## config.mk

```make
export PLATFORM = ihp-sg13g2
export DESIGN_NAME = if_id_stage
export DESIGN_NICKNAME = d
export VERILOG_FILES = /design/src/rtl/if_id_stage.sv
export SDC_FILE = /design/constraint.sdc
export NUM_CORES = 1
export LEC_CHECK = 0
export BUFFER_PORTS_ARGS = -buffer_cell sg13g2_buf_2
export CAP_MARGIN = 25
export CORE_MARGIN = 20
export CORE_UTILIZATION = 45
export CTS_CLUSTER_SIZE = 8
export DETAILED_ROUTE_END_ITERATION = 8
export HOLD_SLACK_MARGIN = 0.08
export PLACE_DENSITY = 0.88
export SYNTH_ARGS = -nofsm -noshare
export SYNTH_HDL_FRONTEND = slang
export SYNTH_SLANG_ARGS = --single-unit
```

## constraint.sdc

```tcl
create_clock -name clk -period 1.3 [get_ports clk]
set_input_delay 0.065 -clock clk [delete_from_list [all_inputs] [get_ports clk]]
set_output_delay 0.065 -clock clk [all_outputs]
set_load 0.02 [all_outputs]
```

## src/rtl/if_id_stage.sv

```systemverilog
// if_id_stage: IF/ID pipeline register between fetch and decode.
// Holds the fetched word and its PC, early-decodes J/BEQ for the PC register,
// and squashes the wrong-path word fetched in a taken-redirect cycle.
// Optional build macro FETCH_PERF_EN adds instruction/squash counters;
// without it both counter outputs are tied to zero.
module if_id_stage #(
  parameter logic [5:0]  OPC_J    = 6'b000010,
  parameter logic [5:0]  OPC_BEQ  = 6'b000100,
  parameter logic [31:0] NOP_WORD = 32'h0000_0000,
  parameter int unsigned CNT_W    = 32
) (
  input  logic             clk,
  input  logic             rst,
  input  logic [31:0]      pc_in,
  input  logic [31:0]      instr_in,
  input  logic             zero,
  output logic [31:0]      id_instr,
  output logic [31:0]      id_pc,
  output logic             id_valid,
  output logic             j_label,
  output logic             b_label,
  output logic [25:0]      j_address,
  output logic [15:0]      b_address,
  output logic [CNT_W-1:0] instr_count,
  output logic [CNT_W-1:0] squash_count
);

  typedef enum logic {
    FETCH  = 1'b0,
    SQUASH = 1'b1
  } state_e;

  state_e      state_q, state_d;
  logic [31:0] instr_q, instr_d;
  logic [31:0] pc_q, pc_d;
  logic        valid_q, valid_d;
  logic [5:0]  opcode;
  logic        redirect;

  // Present the held word to decode and early-decode control transfers
  always_comb begin
    id_instr  = valid_q ? instr_q : NOP_WORD;
    id_pc     = pc_q;
    id_valid  = valid_q;
    j_address = id_instr[25:0];
    b_address = id_instr[15:0];
    opcode    = id_instr[31:26];
    j_label   = !rst && valid_q && (opcode == OPC_J);
    b_label   = !rst && valid_q && (opcode == OPC_BEQ);
    redirect  = j_label || (b_label && zero);
  end

  // Next-state: capture every cycle, mark the redirect-cycle fetch as wrong-path
  always_comb begin
    state_d = state_q;
    instr_d = instr_in;
    pc_d    = pc_in;
    valid_d = !redirect;
    case (state_q)
      FETCH:   if (redirect) state_d = SQUASH;
      SQUASH:  state_d = FETCH;
      default: state_d = FETCH;
    endcase
  end

  // Pipeline and state registers
  always_ff @(posedge clk) begin
    if (rst) begin
      state_q <= FETCH;
      instr_q <= NOP_WORD;
      pc_q    <= 32'h0000_0000;
      valid_q <= 1'b0;
    end else begin
      state_q <= state_d;
      instr_q <= instr_d;
      pc_q    <= pc_d;
      valid_q <= valid_d;
    end
  end

`ifdef FETCH_PERF_EN
  logic [CNT_W-1:0] instr_cnt_q, instr_cnt_d;
  logic [CNT_W-1:0] squash_cnt_q, squash_cnt_d;

  // Count words entering ID as valid versus words squashed by a redirect
  always_comb begin
    instr_cnt_d  = instr_cnt_q;
    squash_cnt_d = squash_cnt_q;
    if (redirect) squash_cnt_d = squash_cnt_q + CNT_W'(1);
    else          instr_cnt_d  = instr_cnt_q + CNT_W'(1);
  end

  // Counter registers, wrapping naturally at full width
  always_ff @(posedge clk) begin
    if (rst) begin
      instr_cnt_q  <= '0;
      squash_cnt_q <= '0;
    end else begin
      instr_cnt_q  <= instr_cnt_d;
      squash_cnt_q <= squash_cnt_d;
    end
  end

  assign instr_count  = instr_cnt_q;
  assign squash_count = squash_cnt_q;
`else
  assign instr_count  = '0;
  assign squash_count = '0;
`endif

endmodule
```

==> results of run 1 <==
## cell families (layout without fill, tap and decap cells)
group	after synthesis	after routing
flip-flops	65	65
other	2	129
AO/OA/AOI/OAI	2	2
buffers and inverters	118	297
AND/OR/NAND/NOR	103	103
## cells in the mapped netlist (all sizes together)
library cell,instances
nor3,1
o21ai,1
and2,33
nand2,1
nor2b,65
nand3b,1
buf,117
dfrbpq,65
and3,1
a21oi,1
tielo,1
nor4,1
tiehi,1
inv,1
## metal layers
layer   part of all wire, %  track usage, %  vias to the layer above
Metal5                    0               0                        -
Metal4                  4.2           0.130                        0
Metal3                   37            14.6                      113
Metal2                   59            33.8                     1235
Metal1                    -               -                     1300
## worst paths after layout
check / startpoint / endpoint / slack, ns / depth (start not counted)
worst min-delay path: instr_in[11] / instr_q[11]$_SDFF_PP0_ / 0.26 / 3
worst max-delay path: rst / b_label / 0.16 / 6
worst min register to register: instr_q[28]$_SDFF_PP0_ / id_valid$_SDFF_PP0_ / 0.79 / 3
worst max register to register: instr_q[26]$_SDFF_PP0_ / id_valid$_SDFF_PP0_ / 0.25 / 4
## registers in the layout, summed over array words and instances, names as in the netlist
name,count
id_pc,32
id_valid,1
instr_q,32
## worst max-delay path, delay by kind of cell
kind          cells  cell delay [ns]
buf+inv           3             0.59
simple gates      3             0.41
## power breakdown
| group | internal, µW | total, µW | switching, µW |
|---|---|---|---|
| clock | 960 | 1580 | 615 |
| sequential | 2800 | 2820 | 24.5 |
| combinational | 304 | 656 | 352 |
## cell usage in the layout, fill, tap and decap left out
master / instances
buf_2: 177
dlygate4sd3_1: 73
tiehi: 65
nor2b_1: 64
tielo: 64
dfrbpq_1: 64
and2_1: 33
inv_1: 16
buf_8: 16
buf_1: 14
nor2b_2: 1
nor4_2: 1
and3_1: 1
nand2_1: 1
nor3_1: 1
nand3b_1: 1
o21ai_1: 1
a21oi_1: 1
buf_4: 1
dfrbpq_2: 1
## cell type report
cell class	instances	area, µm²
Clock buffer	17	392
Clock inverter	15	81.6
Fill cell	407	2300
Inverter	1	5.44
Multi-Input combinational cell	105	974
Sequential cell	65	3190
Tie cell	129	936
Timing Repair Buffer	264	2900
## stage by stage
| step | hold slack, ns | setup WS [ns] |
|---|---|---|
| finish | 0.262 | 0.157 |
| global route | 0.246 | 0.0652 |
| CTS | 0.244 | 0.0814 |
| detailed placement | 0.219 | 0.444 |
| global placement | 0.218 | 0.456 |
| floorplan | 0.155 | 0.457 |
## timing repair
| item | CTS | global route |
|---|---|---|
| hold endpoints to repair | 65 | 0 |
| hold buffers | 73 | 0 |
| gates resized for setup | 0 | 2 |
| setup endpoints to repair | 0 | 7 |
==> flow_metrics.tcl, run 1 <==
set metrics [dict create \
    status "finished with violations" \
    violations "max-fanout violations" \
    clkSlewWorstSetupHoldPaths_ns 0.03 \
    dp_hpwl_mm 11.7 \
    syn_area_um2 5050 \
    finalMaxSlewViolations 0 \
    grt_pass1_vias 2701 \
    timing.final.crit_share_pct 88.0 \
    vdd_drop_max_v 0.00570 \
    min_period_ns 1.14 \
    avgViaCountPerCell 4.44 \
    rows 27 \
    cts_inserted_buffers 17 \
    nWellTaps 0 \
    muxShareOfSynthArea_pct 0 \
    tightestPinTransition_ns 0.194 \
    yosysSeqAreaShare_pct 63.0 \
    drive_gt1_share_pct 33.1 \
    crit_slowest_cell "dlygate4sd3_1" \
    clk_latency_ns 0.32 \
    finalHoldViolations 0 \
    crit_arrival_ns 1.08 \
    grt_pass1_wl_mm 25.3 \
    gp_congestion 0.612 \
    die_x_um 146 \
    cts_post_setup_buffers_inserted 0 \
    critical_path.cell_chain "dlygate4sd3_1, buf_2, nor4_2, and2_1, and3_1, buf_2" \
    metal2_length_mm 10.7 \
    synth_comb_area_leader "simple AND/OR/NAND/NOR gates" \
    crit_type "primary input to output pin" \
    track_usage_pct 11.5 \
    wl_per_cell_um 30.4 \
    fin_setup_tns_ns 0 \
    cts.sinks 65 \
    wirelength_mm 18.1 \
    drt_iter0_markers 241 \
    drt_first_pass_iters 4 \
    finalNonFillerCells 596 \
    synthXorXnorAreaFrac_pct 0 \
    initial_core_util_pct 46.9 \
    diodes 0 \
    p_leak_uw 0.228 \
    finalSetupViolations 0 \
    final_util_pct 78.6 \
    synthSimpleGateAreaFrac_pct 18.9 \
    max-slew-margin-rel_pct 92.3 \
    grt_antenna_before_repair 0 \
    htreeDepth 4 \
    rsz0062_at_grt "no" \
    grt_max_degree 17 \
    total_power_uw 5060 \
    cpPeakStageDelay_ns 0.37 \
    yosysTopAreaCell "dfrbpq_1" \
    cp_common_cell "buf_2" \
    fp.coreArea_um2 10800 \
    nNetsFinal 650 \
    netlist_instances 290 \
    port_buffers 175 \
    antenna_left 0 \
    design_area_um2 8480 \
    synth-compound-area-share_pct 0.359 \
    synth_top_area_share_pct 63.0 \
    place_inst 491 \
    syn2layout_area_growth_pct 67.7 \
    placed_area_um2 6810 \
    ys_types 17 \
    die_area_um2 21300 \
    clockRootBuffer "buf_4" \
    metal4_length_um 761 \
    end_kind "output pin" \
    ys_seq_elements 65 \
    required_ns 1.24 \
    num_vias 2648 \
    synthTopCellsByArea "dfrbpq_1 (63%), buf_1 (16%), nor2b_1 (11%)" \
    cap_violations 0 \
    ios 240 \
    dieHeight_um 146 \
    crit_fanout 8 \
    finalClockSkew_ns 0.00231 \
    cp-start-kind "primary input" \
    drc 0 \
    overflow 0 \
    hp-class "primary input to register" \
    p_per_area_nw_per_um2 596 \
    clock_path_buffers 2 \
    metal3_wirelength_mm 6.66 \
    syn_area_per_cell_um2 17.4 \
    fanout_violations 1 \
    ys.warnings.count 1 \
    max_freq_mhz 875 \
    cts_tree "built" \
]
(Power assumes the default switching activity.)
==> run 2: changes to the inputs <==
==> constraint.sdc (replaced) <==
create_clock -name clk -period 1.3 [get_ports clk]
set_input_delay 0.195 -clock clk [delete_from_list [all_inputs] [get_ports clk]]
set_output_delay 0.195 -clock clk [all_outputs]
set_load 0.02 [all_outputs]
==> flow_metrics.tcl, run 2 (same netlist as run 1, synthesis figures left out) <==
set metrics [dict create \
    clk_latency_ns 0.33 \
    grt_max_degree 17 \
    gp_congestion 0.609 \
    nWellTaps 0 \
    die_x_um 146 \
    clock_path_buffers 2 \
    syn2layout_area_growth_pct 66.7 \
    endpoint "b_label" \
    violations "max-fanout violations" \
    clockRootBuffer "buf_4" \
    p_leak_uw 0.233 \
    critical_path.cell_chain "nor4_2, and2_1, and3_1, buf_8" \
    min_period_ns 1.24 \
    grt_pass1_vias 2566 \
    fp.coreArea_um2 10800 \
    crit_arrival_ns 1.05 \
    port_buffers 175 \
    cp-start-kind "register" \
    wl_per_cell_um 28.8 \
    overflow 0 \
    drive_gt1_share_pct 34.0 \
    p_per_area_nw_per_um2 599 \
    initial_core_util_pct 46.9 \
    rows 27 \
    max_freq_mhz 805 \
    total_power_uw 5040 \
    fanout_violations 1 \
    htreeDepth 4 \
    r2r_cells 3 \
    cp-startpoint "instr_q[26]$_SDFF_PP0_" \
    hp-class "primary input to register" \
    finalMaxSlewViolations 0 \
    timing.final.crit_share_pct 95.6 \
    cap_violations 0 \
    mostFrequentLayoutCells "buf_2 (174), dlygate4sd3_1 (66), tiehi (65)" \
    dp_hpwl_mm 11.5 \
    avgViaCountPerCell 4.24 \
    crit_slowest_cell "dfrbpq_2" \
    die_area_um2 21300 \
    ff2ff_setup_slack_ns 0.64 \
    tightestPinTransition_ns 0.191 \
    reg2reg_to "id_valid$_SDFF_PP0_" \
    power_frac_comb_pct 12.7 \
    end_kind "output pin" \
    finalClockSkew_ns 0.00201 \
    required_ns 1.11 \
    num_vias 2508 \
    track_usage_pct 10.8 \
    vdd_drop_max_v 0.00350 \
    drc 0 \
    fin_setup_tns_ns 0 \
    cpPeakStageDelay_ns 0.18 \
    seq_power_share_pct 55.9 \
    rsz0062_at_grt "no" \
    status "finished with violations" \
    diodes 0 \
    finalSetupViolations 0 \
    antenna_left 0 \
    cts.sinks 65 \
    sw_frac_of_total_pct 19.5 \
    ios 240 \
    finalHoldViolations 0 \
    crit_fanout 2 \
    drt_first_pass_iters 4 \
    nNetsFinal 646 \
    cts_inserted_buffers 17 \
    p_int_uw 4060 \
    drt_iter0_markers 151 \
    cts_tree "built" \
    power.switching_uw 985 \
    clockPowerShare_pct 31.3 \
    worstReg2RegStart "instr_q[26]$_SDFF_PP0_" \
    layout.cells.most_common "buf_2" \
    wirelength_mm 17.1 \
    clkSlewWorstSetupHoldPaths_ns 0.03 \
    fin_hold_ws_ns 0.168 \
    grt_pass1_wl_mm 23.6 \
    grt_antenna_before_repair 0 \
    dieHeight_um 146 \
    max-slew-margin-rel_pct 92.4 \
    crit_type "register to output pin" \
]
[run 2: metal layers]
metal | vias up | track usage (%) | wire, µm
Metal4 | 0 | 0.714 | 646
Metal5 | - | 0 | 0
Metal1 | 1292 | - | -
Metal3 | 76 | 13.9 | 6310
Metal2 | 1140 | 30.7 | 10100
[run 2: worst min path at each step]
stage               startpoint              endpoint  slack [ns]  cells past startpoint
finish                    zero   id_valid$_SDFF_PP0_        0.17                      4
global route              zero   id_valid$_SDFF_PP0_        0.18                      4
CTS                       zero   id_valid$_SDFF_PP0_        0.16                      4
detailed placement    pc_in[1]   id_pc[1]$_SDFF_PP0_        0.35                      2
global placement     pc_in[18]  id_pc[18]$_SDFF_PP0_        0.35                      2
floorplan             pc_in[0]   id_pc[0]$_SDFF_PP0_        0.29                      1
[run 2: power groups by stage]
stage	registers (µW)	clock network (µW)	logic [µW]
finish	2820	1580	641
CTS	2820	1570	599
global route	2820	1690	681
detailed placement	2840	0	473
floorplan	2870	0	304
global placement	2840	0	463
[run 2: worst max-delay path: cells and delay by family, from the launching register on]
kind / cells / cell delay (ns)
and+or+nand+nor: 3 / 0.44
buffers and inverters: 1 / 0.09
DFF: 1 / 0.18
[run 2: area by class of cell]
cell class                      count  area, µm²
Inverter                            1       5.44
Fill cell                         400       2350
Clock inverter                     15       81.6
Sequential cell                    65       3190
Timing Repair Buffer              260       2850
Multi-Input combinational cell    105        978
Tie cell                          129        936
Clock buffer                       17        392
[run 2: through the flow]
| step | instance area [µm²] | util (%) | cells | setup slack, ns |
|---|---|---|---|---|
| 2_1_floorplan | 5980 | - | 417 | 0.327 |
| 3_3_place_gp | 6820 | 63.3 | 493 | 0.315 |
| 3_5_place_dp | 6820 | 63.3 | 493 | 0.254 |
| 4_1_cts | 8370 | 77.7 | 591 | 0.0112 |
| 5_1_grt | 8430 | 78.2 | 592 | 0.000973 |
| 6_report | 8430 | 78.2 | 592 | 0.0570 |
[run 2: timing repair]
action / 4_1_cts / 5_1_grt
pin swaps: 0 / 2
hold endpoints to repair: 64 / 0
endpoints found under the setup margin: 21 / 41
setup buffers: 0 / 1
hold buffers: 66 / 0
gates resized for setup: 2 / 10
